--- src/rtl/led_matrix_pkg.sv ---
// Shared scan-state type and width helpers for the LED matrix scanner.
// Widths are derived from parameters; helpers never return zero width.
package led_matrix_pkg;

    typedef enum logic {
        ST_BLANK,
        ST_DRIVE
    } scan_state_t;

    // Index width for a range of n values, at least 1 bit.
    function automatic int idx_w(input int n);
        return (n > 1) ? $clog2(n) : 1;
    endfunction

    // Width able to hold the value n itself.
    function automatic int cnt_w(input int n);
        return (n > 0) ? $clog2(n + 1) : 1;
    endfunction

endpackage

--- src/rtl/led_frame_ram.sv ---
// Frame buffer: one synchronous write port, one registered read port; no reset.
// Read-during-write to the same entry returns the old contents.
module led_frame_ram #(
    parameter int DEPTH = 64,
    parameter int WIDTH = 8,
    parameter int AW    = 6
) (
    input  logic             i_clk,
    input  logic             i_wr_en,
    input  logic [AW-1:0]    i_wr_addr,
    input  logic [WIDTH-1:0] i_wr_data,
    input  logic [AW-1:0]    i_rd_addr,
    output logic [WIDTH-1:0] o_rd_data
);

    logic [WIDTH-1:0] r_mem [DEPTH];
    logic [WIDTH-1:0] r_rd_data;

    always_ff @(posedge i_clk) begin
        if (i_wr_en) begin
            r_mem[i_wr_addr] <= i_wr_data;
        end
        r_rd_data <= r_mem[i_rd_addr];
    end

    assign o_rd_data = r_rd_data;

endmodule

--- src/rtl/led_matrix_scanner.sv ---
// Time-multiplexed row/panel scanner for LED matrices sharing one row bus.
// Pins lag the scan counters by one cycle; the frame RAM is read one cycle ahead.
module led_matrix_scanner
    import led_matrix_pkg::*;
#(
    parameter int NUM_PANELS = 2,
    parameter int ROWS       = 8,
    parameter int COLS       = 8,
    parameter int NUM_FRAMES = 4,
    parameter int SCAN_DIV   = 1024,
    parameter int BLANK      = 16,
    parameter int FRAME_HOLD = 30
) (
    input  logic                            clk,
    input  logic                            reset,
    input  logic                            en,
    input  logic [cnt_w(NUM_FRAMES)-1:0]    num_frames,
    input  logic                            wr_en,
    input  logic [idx_w(NUM_FRAMES)-1:0]    wr_frame,
    input  logic [idx_w(NUM_PANELS)-1:0]    wr_panel,
    input  logic [idx_w(ROWS)-1:0]          wr_row,
    input  logic [COLS-1:0]                 wr_data,
    output logic [ROWS-1:0]                 row,
    output logic [NUM_PANELS*COLS-1:0]      col,
    output logic [idx_w(NUM_FRAMES)-1:0]    frame_idx,
    output logic                            frame_done
);

    localparam int FW    = idx_w(NUM_FRAMES);
    localparam int PW    = idx_w(NUM_PANELS);
    localparam int RW    = idx_w(ROWS);
    localparam int CW    = idx_w(SCAN_DIV);
    localparam int SW    = idx_w(FRAME_HOLD);
    localparam int NW    = cnt_w(NUM_FRAMES);
    localparam int DEPTH = NUM_FRAMES * NUM_PANELS * ROWS;
    localparam int AW    = idx_w(DEPTH);

    localparam logic [CW-1:0] CYC_LAST  = CW'(SCAN_DIV - 1);
    localparam logic [PW-1:0] PNL_LAST  = PW'(NUM_PANELS - 1);
    localparam logic [RW-1:0] ROW_LAST  = RW'(ROWS - 1);
    localparam logic [SW-1:0] SCAN_LAST = SW'(FRAME_HOLD - 1);

    logic [CW-1:0] r_cyc,     w_cyc_nxt;
    logic [PW-1:0] r_pnl,     w_pnl_nxt;
    logic [RW-1:0] r_row_cnt, w_row_nxt;
    logic [SW-1:0] r_scan,    w_scan_nxt;
    logic [FW-1:0] r_frame,   w_frame_nxt;
    scan_state_t   r_state,   w_state_nxt;

    logic                       w_adv;
    logic [NW-1:0]              w_eff;
    logic [AW-1:0]              w_rd_addr;
    logic [AW-1:0]              w_wr_addr;
    logic [COLS-1:0]            w_ram_q;
    logic [NUM_PANELS*COLS-1:0] w_col_drv;

    logic [ROWS-1:0]            r_row_q;
    logic [NUM_PANELS*COLS-1:0] r_col_q;
    logic                       r_frame_done;

    always_comb begin
        w_eff = num_frames;
        if (num_frames == '0) begin
            w_eff = NW'(1);
        end else if (num_frames > NW'(NUM_FRAMES)) begin
            w_eff = NW'(NUM_FRAMES);
        end
    end

    // Counter chain: cycle -> panel -> row -> scan -> frame.
    always_comb begin
        w_cyc_nxt   = r_cyc;
        w_pnl_nxt   = r_pnl;
        w_row_nxt   = r_row_cnt;
        w_scan_nxt  = r_scan;
        w_frame_nxt = r_frame;
        w_adv       = 1'b0;
        if (!reset) begin
            w_cyc_nxt   = '0;
            w_pnl_nxt   = '0;
            w_row_nxt   = '0;
            w_scan_nxt  = '0;
            w_frame_nxt = '0;
        end else if (en) begin
            if (r_cyc == CYC_LAST) begin
                w_cyc_nxt = '0;
                if (r_pnl == PNL_LAST) begin
                    w_pnl_nxt = '0;
                    if (r_row_cnt == ROW_LAST) begin
                        w_row_nxt = '0;
                        if (r_scan == SCAN_LAST) begin
                            w_scan_nxt = '0;
                            w_adv      = 1'b1;
                            if ((NW'(r_frame) + NW'(1)) >= w_eff) begin
                                w_frame_nxt = '0;
                            end else begin
                                w_frame_nxt = r_frame + FW'(1);
                            end
                        end else begin
                            w_scan_nxt = r_scan + SW'(1);
                        end
                    end else begin
                        w_row_nxt = r_row_cnt + RW'(1);
                    end
                end else begin
                    w_pnl_nxt = r_pnl + PW'(1);
                end
            end else begin
                w_cyc_nxt = r_cyc + CW'(1);
            end
        end
        w_state_nxt = (int'(w_cyc_nxt) < BLANK) ? ST_BLANK : ST_DRIVE;
    end

    always_ff @(posedge clk) begin
        r_cyc     <= w_cyc_nxt;
        r_pnl     <= w_pnl_nxt;
        r_row_cnt <= w_row_nxt;
        r_scan    <= w_scan_nxt;
        r_frame   <= w_frame_nxt;
        r_state   <= w_state_nxt;
    end

    // Address the next counter state so the RAM word is ready when the slot is current.
    assign w_rd_addr = AW'((int'(w_frame_nxt) * NUM_PANELS + int'(w_pnl_nxt)) * ROWS
                           + int'(w_row_nxt));
    assign w_wr_addr = AW'((int'(wr_frame) * NUM_PANELS + int'(wr_panel)) * ROWS
                           + int'(wr_row));

    led_frame_ram #(
        .DEPTH (DEPTH),
        .WIDTH (COLS),
        .AW    (AW)
    ) u_ram (
        .i_clk     (clk),
        .i_wr_en   (wr_en),
        .i_wr_addr (w_wr_addr),
        .i_wr_data (wr_data),
        .i_rd_addr (w_rd_addr),
        .o_rd_data (w_ram_q)
    );

    always_comb begin
        w_col_drv = '0;
        w_col_drv[int'(r_pnl)*COLS +: COLS] = w_ram_q;
    end

    always_ff @(posedge clk) begin
        if (!reset || !en) begin
            r_row_q      <= '0;
            r_col_q      <= '0;
            r_frame_done <= 1'b0;
        end else begin
            r_frame_done <= w_adv;
            if (r_state == ST_DRIVE) begin
                r_row_q <= ROWS'(1) << r_row_cnt;
                r_col_q <= w_col_drv;
            end else begin
                r_row_q <= '0;
                r_col_q <= '0;
            end
        end
    end

    assign row        = r_row_q;
    assign col        = r_col_q;
    assign frame_idx  = r_frame;
    assign frame_done = r_frame_done;

endmodule

--- config.mk ---
export PLATFORM = ihp-sg13g2
export DESIGN_NAME = led_matrix_scanner
export DESIGN_NICKNAME = d
export VERILOG_FILES = /design/src/rtl/led_matrix_pkg.sv /design/src/rtl/led_frame_ram.sv /design/src/rtl/led_matrix_scanner.sv
export SDC_FILE = /design/constraint.sdc
export NUM_CORES = 1
export LEC_CHECK = 0
export BUFFER_PORTS_ARGS = -buffer_cell sg13g2_buf_2
export CAP_MARGIN = 5
export CORE_MARGIN = 22
export CORE_UTILIZATION = 56
export DETAILED_ROUTE_END_ITERATION = 10
export PLACE_DENSITY_LB_ADDON = 0.3
export RECOVER_POWER = 25
export SETUP_SLACK_MARGIN = 0.3
export SKIP_LAST_GASP = 1
export SLEW_MARGIN = 20
export SYNTH_ARGS = -nofsm -noshare
export SYNTH_HDL_FRONTEND = slang
export SYNTH_SLANG_ARGS = --single-unit
--- constraint.sdc ---
create_clock -name clk -period 3.47 [get_ports clk]
set_input_delay 0.5205 -clock clk [delete_from_list [all_inputs] [get_ports clk]]
set_output_delay 0.5205 -clock clk [all_outputs]
set_load 0.005 [all_outputs]
==> reports/metrics.yaml, run 1 <==
timing:
  drv_fanout: 1
  rsz0062_at_grt: "false"
  worst_pin_slew_ns: 0.7221
  slew_headroom_pct: 71.20
  slew_viol_final: 0
  hold_viol: 0
  fmax_mhz: 354.5
  finalSetupViolations: 0
  fin_crit_ns: 2.821
  clock_skew_ns: 0.009063
  whs_ns: 0.2995
  final.setup.tns_ns: 0
  fin_crit_sh_pct: 81.30
yosys:
  yosysSeqAreaShare_pct: 56.30
  synthXorXnorAreaFrac_pct: 0.4119
  yosys.area_share.simple_pct: 7.782
  yosys.cell_types.count: 35
  synthesis.area_um2: 49330
  synth_top_area_share_pct: 56.30
  synth.area.top_cells: "dfrbpq_1 (56%), mux2_1 (21%), mux4_1 (3.6%)"
  syn_inst: 2244
  synth_comb_area_leader: "multiplexers"
  postSynthAreaPerCell_um2: 21.98
  synth_seq_cells: 567
  synth_compound_area_share_pct: 5.202
  yosys-mux-area-fraction_pct: 24.26
  synth.yosys.warnings: 1
  yosys.area.top_type: "dfrbpq_1"
floorplan:
  chipWidth_um: 340.8
  start_util_pct: 56.41
  dieArea_um2: 116200
  rows: 78
  core_area_um2: 87460
  ioPinCount: 48
  fp.dieH_um: 340.8
  well_tap_count: 0
critical_path:
  crit_buf_inv: 5
  crit_required_ns: 3.66
  ff2ff_setup_slack_ns: 0.65
  crit_slowest_cell: "nor4_1"
  cpPeakStageDelay_ns: 0.33
  end_kind: "flop"
  cp_common_cell: "buf_1"
  critPathMaxFanout: 7
  startpoint: "r_cyc[6]"
  arrival_ns: 3.01
  start_kind: "flop"
  r2r-start: "r_cyc[6]"
  cpLargestDelayFamily: "buffers and inverters"
  path_cells: "nand4_1, buf_1, nor4_1, mux2_1, inv_4, buf_1, buf_1, buf_1, mux4_1, a22oi_1, a21o_1, nand4_1"
  criticalPathCategory: "reg2reg"
clocking:
  htree_levels: 4
  clock_latency_ns: 0.33
  cts_tree: "done"
  cts_hold_buf: 0
  clockRootBuffer: "buf_16"
  clkSinkCount: 567
  cts_buffers: 88
  clk_pin_slew_ns: 0.02
  clk_path_buf_depth: 3
  ctsResizeCount: 0
  postCtsSetupRepairBufs: 0
grt:
  grt_max_degree: 17
  antenna_found_initial: 1
  grt_use_total_pct: 11.22
  grt_overflow: 0
  grt_pass1_vias: 19251
  grt_pass1_wl_um: 149500
flow_run:
  cap_violations: 0
power_and_ir_drop:
  ir_drop_uv: 15250
  combPwrFrac_pct: 6.0
  p_sw_share_pct: 15.77
  clkPwrFrac_pct: 34.9
  seqPwrFrac_pct: 59.1
  p_int_mw: 14.54
  p_leak_nw: 2252
  power.density_nw_per_um2: 299.0
  p_sw_mw: 2.723
drt:
  via_count: 18560
  via_per_inst: 6.264
  wl_per_cell_um: 34.12
  routed_wirelength_um: 101100
  drc: 0
  ant_nets: 0
  dr.pass1.iters: 6
  drt_iter0_drc: 998
final_layout:
  n_antenna_cell: 0
  drive_above_1_share_pct: 5.164
  fillers: 3906
  syn_to_final_growth_pct: 17.04
  nets: 2976
  final_cell_mix: "dfrbpq_1 (567), tiehi (567), mux2_1 (561)"
placement:
  gp_congestion: 0.5142
  hpwl_um: 75130
  portBuffers: 47
hold_path:
  worstHoldStart: "u_ram.r_mem[53][5]"
  holdCritPathClass: "reg2reg"
outcome:
  violations: "max-fanout violations"
  outcome: "finished with violations"
==> sequential cells by signal, summed over array words and instances, names as in the netlist <==
signal	count
col	16
frame_done	1
frame_idx	2
r_cyc	10
r_pnl	1
r_row_cnt	3
r_scan	5
r_state	1
row	8
u_ram.o_rd_data	8
u_ram.r_mem	512
==> path summary, 6_finish.rpt <==
kind                         to  cells after the start
max          u_ram.o_rd_data[5]                     12
min          u_ram.r_mem[53][5]                      2
max reg2reg  u_ram.o_rd_data[5]                     12
min reg2reg  u_ram.r_mem[53][5]                      2
==> kinds of logic (layout without fill, tap and decap cells) <==
kind of cell / count (synthesis) / after routing
other cells: 1 / 567
compound gates: 250 / 250
mux: 608 / 608
buf+inv: 337 / 490
xor+xnor: 14 / 14
flops: 567 / 567
simple gates: 467 / 467
==> Yosys cell counts, drive strengths merged <==
master and instances:
or2 4, tiehi 1, nand2b 24, nand2 192, dfrbpq 567, o21ai 100
nand3b 4, a21oi 75, nor4 9, or4 4, nor2b 10, inv 89
and2 31, nand3 51, mux4 47, a21o 10, or3 1, and4 4
xnor2 8, nor3 12, buf 248, nor2 101, a22oi 25, xor2 6
and3 2, a221oi 40, nand4 18, mux2 561
==> power by group through the flow <==
stage | Combinational, mW | Clock, mW | Sequential [mW]
floorplan | 0.796 | 0 | 10.1
global placement | 0.970 | 0 | 10.2
detailed placement | 0.995 | 0 | 10.3
CTS | 1.01 | 6.05 | 10.2
global route | 1.13 | 6.28 | 10.3
finish | 1.03 | 6.03 | 10.2
==> through the flow <==
| step | cell area (um^2) | util (%) | worst slack (ns) | std cells | total power, mW |
|---|---|---|---|---|---|
| after floorplan | 53440 | - | 1.262 | 2810 | 10.94 |
| after global placement | 53390 | 61.04 | 0.3304 | 2865 | 11.21 |
| after detailed placement | 53390 | 61.04 | 0.3154 | 2865 | 11.26 |
| after CTS | 57790 | 66.08 | 0.6481 | 2963 | 17.26 |
| after global routing | 57740 | 66.02 | 0.4242 | 2963 | 17.66 |
| final | 57740 | 66.02 | 0.6489 | 2963 | 17.27 |
==> layer usage <==
| metal | vias to the layer above | GRT usage, % | wire (um) |
|---|---|---|---|
| Metal1 | 9150 | - | - |
| Metal2 | 8807 | 26.91 | 50120 |
| Metal3 | 593 | 18.37 | 46250 |
| Metal4 | 10 | 0.3946 | 4499 |
| Metal5 | - | 0.07323 | 219 |
==> layout make-up <==
type | instances | area (um^2) | share of cell area (%)
Timing Repair Buffer | 303 | 2361 | 4.088
Tie cell | 567 | 4115 | 7.127
Clock inverter | 1 | 5.443 | 0.009427
Multi-Input combinational cell | 1339 | 18580 | 32.18
Clock buffer | 97 | 4400 | 7.621
Inverter | 89 | 500.8 | 0.8673
Sequential cell | 567 | 27780 | 48.11
==> worst register-to-register path, stage delays in order (launching register included) <==
cell and delay, ns:
dfrbpq_1 0.22, nand4_1 0.26, buf_1 0.17, nor4_1 0.33
mux2_1 0.32, inv_4 0.06, buf_1 0.22, buf_1 0.30
buf_1 0.26, mux4_1 0.20, a22oi_1 0.09, a21o_1 0.18
nand4_1 0.10
Power figures use the tool's default switching activity.
==> inputs of run 2 (changes only) <==
clock period = 2.8 ns   (was 3.47 ns; I/O delays follow)
==> run 2 against run 1 <==
  * Combinational power up 25%
  * The flow still finishes with violations (max-fanout violations)
  * Final cell count up 1.5%
  * Count of clock-buffer cells in the layout unchanged
  * Core utilization up 0.56 points
  * Clock skew down 0.0023 ns
  * Fmax up 18%
  * Register-to-register slack worse by 0.25 ns
  * Routed wire length up 2.3%
  * Flip-flop and latch count unchanged
  * Critical path type unchanged
  * Non-clock buffer count up 43
  * Critical path depth up 1
  * Largest power group unchanged
==> reports/metrics.yaml, run 2 (synthesis results as in run 1) <==
clocking:
  htree_levels: 4  # unchanged
  clk_pin_slew_ns: 0.02  # about the same
  clock_latency_ns: 0.33  # about the same
  clkSinkCount: 567  # unchanged
  cts_buffers: 88  # unchanged
  clk_path_buf_depth: 3  # unchanged
  clockRootBuffer: "buf_16"
  cts_tree: "done"
power_and_ir_drop:
  p_int_mw: 18.02  # +24%
  combPwrFrac_pct: 6.0  # about the same
  ir_drop_uv: 8214  # -46%
  seqPwrFrac_pct: 59.0  # about the same
  clkPwrFrac_pct: 35.0  # about the same
  p_leak_nw: 2240  # -0.51%
  p_sw_share_pct: 15.99  # +0.22 points
  p_sw_mw: 3.430  # +26%
  power.density_nw_per_um2: 368.5  # +23%
outcome:
  violations: "max-fanout violations"
  outcome: "finished with violations"
grt:
  grt_use_total_pct: 11.51  # +0.29 points
  grt_overflow: 0  # unchanged
  grt_pass1_wl_um: 152900  # +2.3%
  antenna_found_initial: 0  # -1
  grt_max_degree: 17  # unchanged
  grt_pass1_vias: 19398  # +0.76%
timing:
  layout_setup_ws_ns: 0.4006  # -0.2484 ns
  fin_crit_sh_pct: 85.69  # +4.4 points
  drv_fanout: 1  # unchanged
  fin_crit_ns: 2.399  # -0.4216 ns
  finalSetupViolations: 0  # unchanged
  slew_viol_final: 0  # unchanged
  final.setup.tns_ns: 0  # unchanged
  slew_headroom_pct: 73.98  # +2.8 points
  rsz0062_at_grt: "true"
  worst_pin_slew_ns: 0.6525  # -0.06960 ns
  hold_viol: 0  # unchanged
  fmax_mhz: 416.8  # +18%
  clock_skew_ns: 0.006735  # -0.002328 ns
hold_path:
  holdCritPathClass: "reg2reg"
  worstHoldStart: "u_ram.r_mem[49][2]"
  hold_depth: 2  # unchanged
critical_path:
  cp_common_cell: "buf_1"
  crit_cells: 13  # +1
  criticalPathCategory: "reg2reg"
  crit_slowest_cell: "mux2_2"
  end_kind: "flop"
  path_cells: "nand4_1, buf_1, nor4_2, mux2_2, inv_4, buf_8, buf_4, buf_1, buf_1, mux2_1, mux4_1, a22oi_1, nand4_1"
  critPathMaxFanout: 8  # +1
  cpLargestDelayFamily: "buffers and inverters"
  start_kind: "flop"
  r2r_cells: 13  # +1
  r2r-start: "r_cyc[1]"
  crit_required_ns: 2.99  # -0.67 ns
  startpoint: "r_cyc[1]"
  crit_buf_inv: 6  # +1
  cpPeakStageDelay_ns: 0.27  # -0.06 ns
  arrival_ns: 2.59  # -0.42 ns
drt:
  via_count: 18724  # +0.88%
  drc: 0  # unchanged
  route.metal3.wl_um: 47000  # +1.6%
  dr_wl_metal4_um: 4516  # +0.38%
  wl_per_cell_um: 34.42  # +0.88%
  routed_wirelength_um: 103500  # +2.3%
  via_per_inst: 6.229  # -0.56%
  dr.pass1.iters: 5  # -1
  drt_iter0_drc: 1080  # +8.2%
  wirelength_metal2_um: 51670  # +3.1%
  ant_nets: 0  # unchanged
final_layout:
  largest_reg_flops: 512  # unchanged
  register_area_um2: 27780  # unchanged
  postLayoutCoreUtil_pct: 66.58  # +0.56 points
  fin_area_um2: 58230  # +0.85%
  syn_to_final_growth_pct: 18.03
  regMostFlops: "u_ram.r_mem"
  n_antenna_cell: 0  # unchanged
  fillers: 3834  # -1.8%
  drive_above_1_share_pct: 6.321  # +1.2 points
  multi_input_area_um2: 18600  # about the same
  nets: 3019  # +1.4%
  final_cell_mix: "dfrbpq_1 (567), tiehi (567), mux2_1 (558)"
placement:
  place_area_um2: 53780  # +0.74%
  gp_congestion: 0.5212  # +1.4%
  hpwl_um: 77810  # +3.6%
  place_ws_ns: -0.04446  # -0.3598 ns
  portBuffers: 47  # unchanged
floorplan:
  rows: 78  # unchanged
  ioPinCount: 48  # unchanged
  core_area_um2: 87460  # unchanged
  start_util_pct: 56.41  # unchanged
  fp.dieH_um: 340.8  # unchanged
  well_tap_count: 0  # unchanged
  dieArea_um2: 116200  # unchanged
  chipWidth_um: 340.8  # unchanged
flow_run:
  cap_violations: 0  # unchanged
run 2: per-layer routing:
layer	global-route usage, %	part of all wire, %	vias up
Metal3	18.61	45	563
Metal5	0.07616	0.27	-
Metal1	-	-	9250
Metal4	0.5919	4.4	14
Metal2	27.70	50	8897
run 2: worst reg2reg max path, stage by stage (launching register included):
cell and delay, ns:
dfrbpq_1 0.21, nand4_1 0.13, buf_1 0.13, nor4_2 0.20
mux2_2 0.27, inv_4 0.10, buf_8 0.13, buf_4 0.13
buf_1 0.10, buf_1 0.08, mux2_1 0.16, mux4_1 0.19
a22oi_1 0.25, nand4_1 0.18
run 2: per-stage QoR:
step,total power [mW],cells,hold slack (ns)
detailed placement,13.98,2902,0.2903
finish,21.46,3006,0.3002
global placement,13.91,2902,0.2884
floorplan,13.56,2810,0.2534
CTS,21.43,3002,0.2405
global route,21.92,3006,0.2540
run 2: worst paths after layout:
check	to	slack (ns)
hold / removal	u_ram.r_mem[49][2]	0.30
setup / recovery	u_ram.o_rd_data[5]	0.40
hold reg to reg	u_ram.r_mem[49][2]	0.30
setup reg to reg	u_ram.o_rd_data[5]	0.40
run 2: power by group through the flow:
stage	combinational, mW	sequential [mW]	clock (mW)
2_1_floorplan	0.987	12.6	0
3_3_place_gp	1.21	12.7	0
3_5_place_dp	1.24	12.7	0
4_1_cts	1.27	12.7	7.51
5_1_grt	1.41	12.7	7.79
6_report	1.29	12.7	7.51
run 2: area by class of cell:
class | instances | share of cell area [%]
multi-input cells | 1339 | 31.94
flip-flops and latches | 567 | 47.70
tie cells | 567 | 7.067
repair buffers | 346 | 4.864
clock inverters | 1 | 0.009348
inverters | 89 | 0.8631
clock buffers | 97 | 7.556
run 2: what timing repair did:
action,in CTS,in global routing
gates resized for setup,3,17
hold buffers,0,0
setup buffers,2,4
pin swaps,1,4
endpoints found under the setup margin,8,8
==> inputs of run 3 (changes only) <==
PLACE_DENSITY = 0.88   (was not set)
PLACE_DENSITY_LB_ADDON = not set   (was 0.3)
==> run 3 against run 2 <==
  * The flow still finishes with violations (max-fanout violations)
  * Die area unchanged
  * First-iteration DRC count increased by 52%
  * Routed wire length increased by 7.2%
  * Count of clock-buffer cells in the layout unchanged
  * Setup slack about the same
  * Global-route usage increased by 0.73 points
  * Largest cell class unchanged
  * Highest routed layer unchanged
==> reports/metrics.yaml, run 3 (synthesis results as in run 1) <==
critical_path:
  r2r_cells: 11  # -2
  start_kind: "flop"
  crit_slowest_cell: "nor4_1"
  crit_buf_inv: 3  # -3
  arrival_ns: 2.61  # +0.02 ns
  path_cells: "nand4_1, buf_1, nor4_1, buf_1, mux2_1, buf_1, a21oi_1, a221oi_1, a21oi_2, a22oi_1, a21o_1"
  crit_cells: 11  # -2
  cpLargestDelayFamily: "compound AO/OA/AOI/OAI gates"
  criticalPathCategory: "reg2reg"
  critPathMaxFanout: 8  # unchanged
  cp_common_cell: "buf_1"
  cpPeakStageDelay_ns: 0.30  # +0.03 ns
  end_kind: "flop"
  crit_required_ns: 3.01  # +0.02 ns
grt:
  antenna_found_initial: 0  # unchanged
  grt_pass1_wl_um: 162800  # +6.5%
  grt_max_degree: 17  # unchanged
  grt_pass1_vias: 20092  # +3.6%
  grt_overflow: 0  # unchanged
  grt_use_total_pct: 12.24  # +0.73 points
clocking:
  clk_pin_slew_ns: 0.03  # about the same
  htree_levels: 4  # unchanged
  clkSinkCount: 567  # unchanged
  clk_path_buf_depth: 3  # unchanged
  clockRootBuffer: "buf_16"
  cts_buffers: 88  # unchanged
  cts_tree: "done"
  clock_latency_ns: 0.33  # about the same
drt:
  via_count: 19962  # +6.6%
  wirelength_metal2_um: 54600  # +5.7%
  drt_iter0_drc: 1646  # +52%
  dr.pass1.iters: 5  # unchanged
  routed_wirelength_um: 110900  # +7.2%
  dr_wl_metal4_um: 8576  # +90%
  ant_nets: 0  # unchanged
  route.metal3.wl_um: 47440  # +0.94%
  wl_per_cell_um: 36.82  # +7.0%
  via_per_inst: 6.627  # +6.4%
  drc: 0  # unchanged
floorplan:
  core_area_um2: 87460  # unchanged
  fp.dieH_um: 340.8  # unchanged
  rows: 78  # unchanged
  well_tap_count: 0  # unchanged
  chipWidth_um: 340.8  # unchanged
  dieArea_um2: 116200  # unchanged
  start_util_pct: 56.41  # unchanged
  ioPinCount: 48  # unchanged
timing:
  clock_skew_ns: 0.005892  # -0.0008428 ns
  slew_viol_final: 0  # unchanged
  slew_headroom_pct: 74.30  # +0.32 points
  finalSetupViolations: 0  # unchanged
  drv_fanout: 1  # unchanged
  worst_pin_slew_ns: 0.6443  # -0.008139 ns
  fin_crit_ns: 2.400  # +0.0003070 ns
  fmax_mhz: 416.7  # about the same
  fin_crit_sh_pct: 85.71  # about the same
  hold_viol: 0  # unchanged
  final.setup.tns_ns: 0  # unchanged
  rsz0062_at_grt: "false"
final_layout:
  nets: 3025  # +0.20%
  syn_to_final_growth_pct: 18.24
  postLayoutCoreUtil_pct: 66.69  # +0.12 points
  register_area_um2: 27780  # unchanged
  largest_reg_flops: 512  # unchanged
  drive_above_1_share_pct: 6.175  # -0.15 points
  fillers: 3552  # -7.4%
  instances_no_fill: 3012  # +0.20%
  final_cell_mix: "dfrbpq_1 (567), tiehi (567), mux2_1 (559)"
  n_antenna_cell: 0  # unchanged
  regMostFlops: "u_ram.r_mem"
  multi_input_area_um2: 18590  # about the same
placement:
  place_inst: 2910  # +0.28%
  hpwl_um: 80120  # +3.0%
  gp_congestion: 0.5249  # +0.71%
  portBuffers: 47  # unchanged
power_and_ir_drop:
  totalPowerFinal_mw: 21.57  # +0.53%
  combPwrFrac_pct: 6.3  # +0.3 points
  seqPwrFrac_pct: 58.8  # -0.2 points
  clkPwrFrac_pct: 34.9  # about the same
  p_sw_share_pct: 16.44  # +0.45 points
  p_sw_mw: 3.546  # +3.4%
  p_leak_nw: 2290  # +2.2%
  ir_drop_uv: 4248  # -48%
  p_int_mw: 18.02  # about the same
  power.density_nw_per_um2: 369.8  # +0.35%
hold_path:
  hold_depth: 2  # unchanged
  holdCritPathClass: "reg2reg"
outcome:
  outcome: "finished with violations"
  violations: "max-fanout violations"
flow_run:
  cap_violations: 0  # unchanged
run 3: cell count changes in the layout (fill, tap and decap cells not counted):
cell,before,now
inv_2,1,0
buf_2,62,58
a21oi_1,73,74
a21oi_2,2,1
buf_8,7,13
inv_1,86,87
mux2_2,3,2
buf_1,264,271
mux2_1,558,559
buf_4,13,10
run 3: final timing paths:
check	from	to	slack, ns
worst max-delay path	r_cyc[1]	u_ram.o_rd_data[6]	0.40
worst min-delay path	u_ram.r_mem[49][6]	u_ram.r_mem[49][6]	0.30
worst max register to register	r_cyc[1]	u_ram.o_rd_data[6]	0.40
worst min register to register	u_ram.r_mem[49][6]	u_ram.r_mem[49][6]	0.30
run 3: per-layer routing:
layer	vias to the layer above	part of all wire, %	global-route usage (%)
Metal1	9248	-	-
Metal4	30	7.7	1.191
Metal5	-	0.24	0.04101
Metal2	9623	49	30.30
Metal3	1061	43	18.71
run 3: metrics by stage:
stage | area, um^2 | hold WS, ns | setup WS (ns)
6_report | 58330 | 0.3040 | 0.4002
5_1_grt | 58330 | 0.2560 | 0.2091
4_1_cts | 58380 | 0.2333 | 0.3047
3_5_place_dp | 53930 | 0.2936 | 0.08623
3_3_place_gp | 53920 | 0.2880 | 0.1790
2_1_floorplan | 53440 | 0.2534 | 0.6925
run 3: layout make-up:
type / instances / share of cell area [%]
tie: 567 / 7.055
clock inverter: 1 / 0.009332
multi-input combinational: 1339 / 31.87
timing repair buffer: 352 / 5.048
sequential: 567 / 47.62
inverter: 89 / 0.8585
clock buffer: 97 / 7.543
run 3: worst register-to-register path: cells and delay by family (launching register included):
kind	cells	stage delay [ns]
buffers and inverters	3	0.65
AOI/OAI and AO/OA	5	0.75
muxes	1	0.22
DFF	1	0.21
and+or+nand+nor	2	0.45
run 3: power groups by stage:
stage / Combinational, mW / Clock [mW] / Sequential, mW
finish: 1.35 / 7.53 / 12.7
global route: 1.46 / 7.78 / 12.7
CTS: 1.31 / 7.49 / 12.7
detailed placement: 1.27 / 0 / 12.7
global placement: 1.22 / 0 / 12.7
floorplan: 0.987 / 0 / 12.6
run 3: repair_timing:
action,4_1_cts,5_1_grt
setup buffers,4,0
endpoints found under the hold margin,0,0
setup endpoints to repair,8,8
gates resized for setup,0,10
pin swaps,2,1
hold buffers,0,0
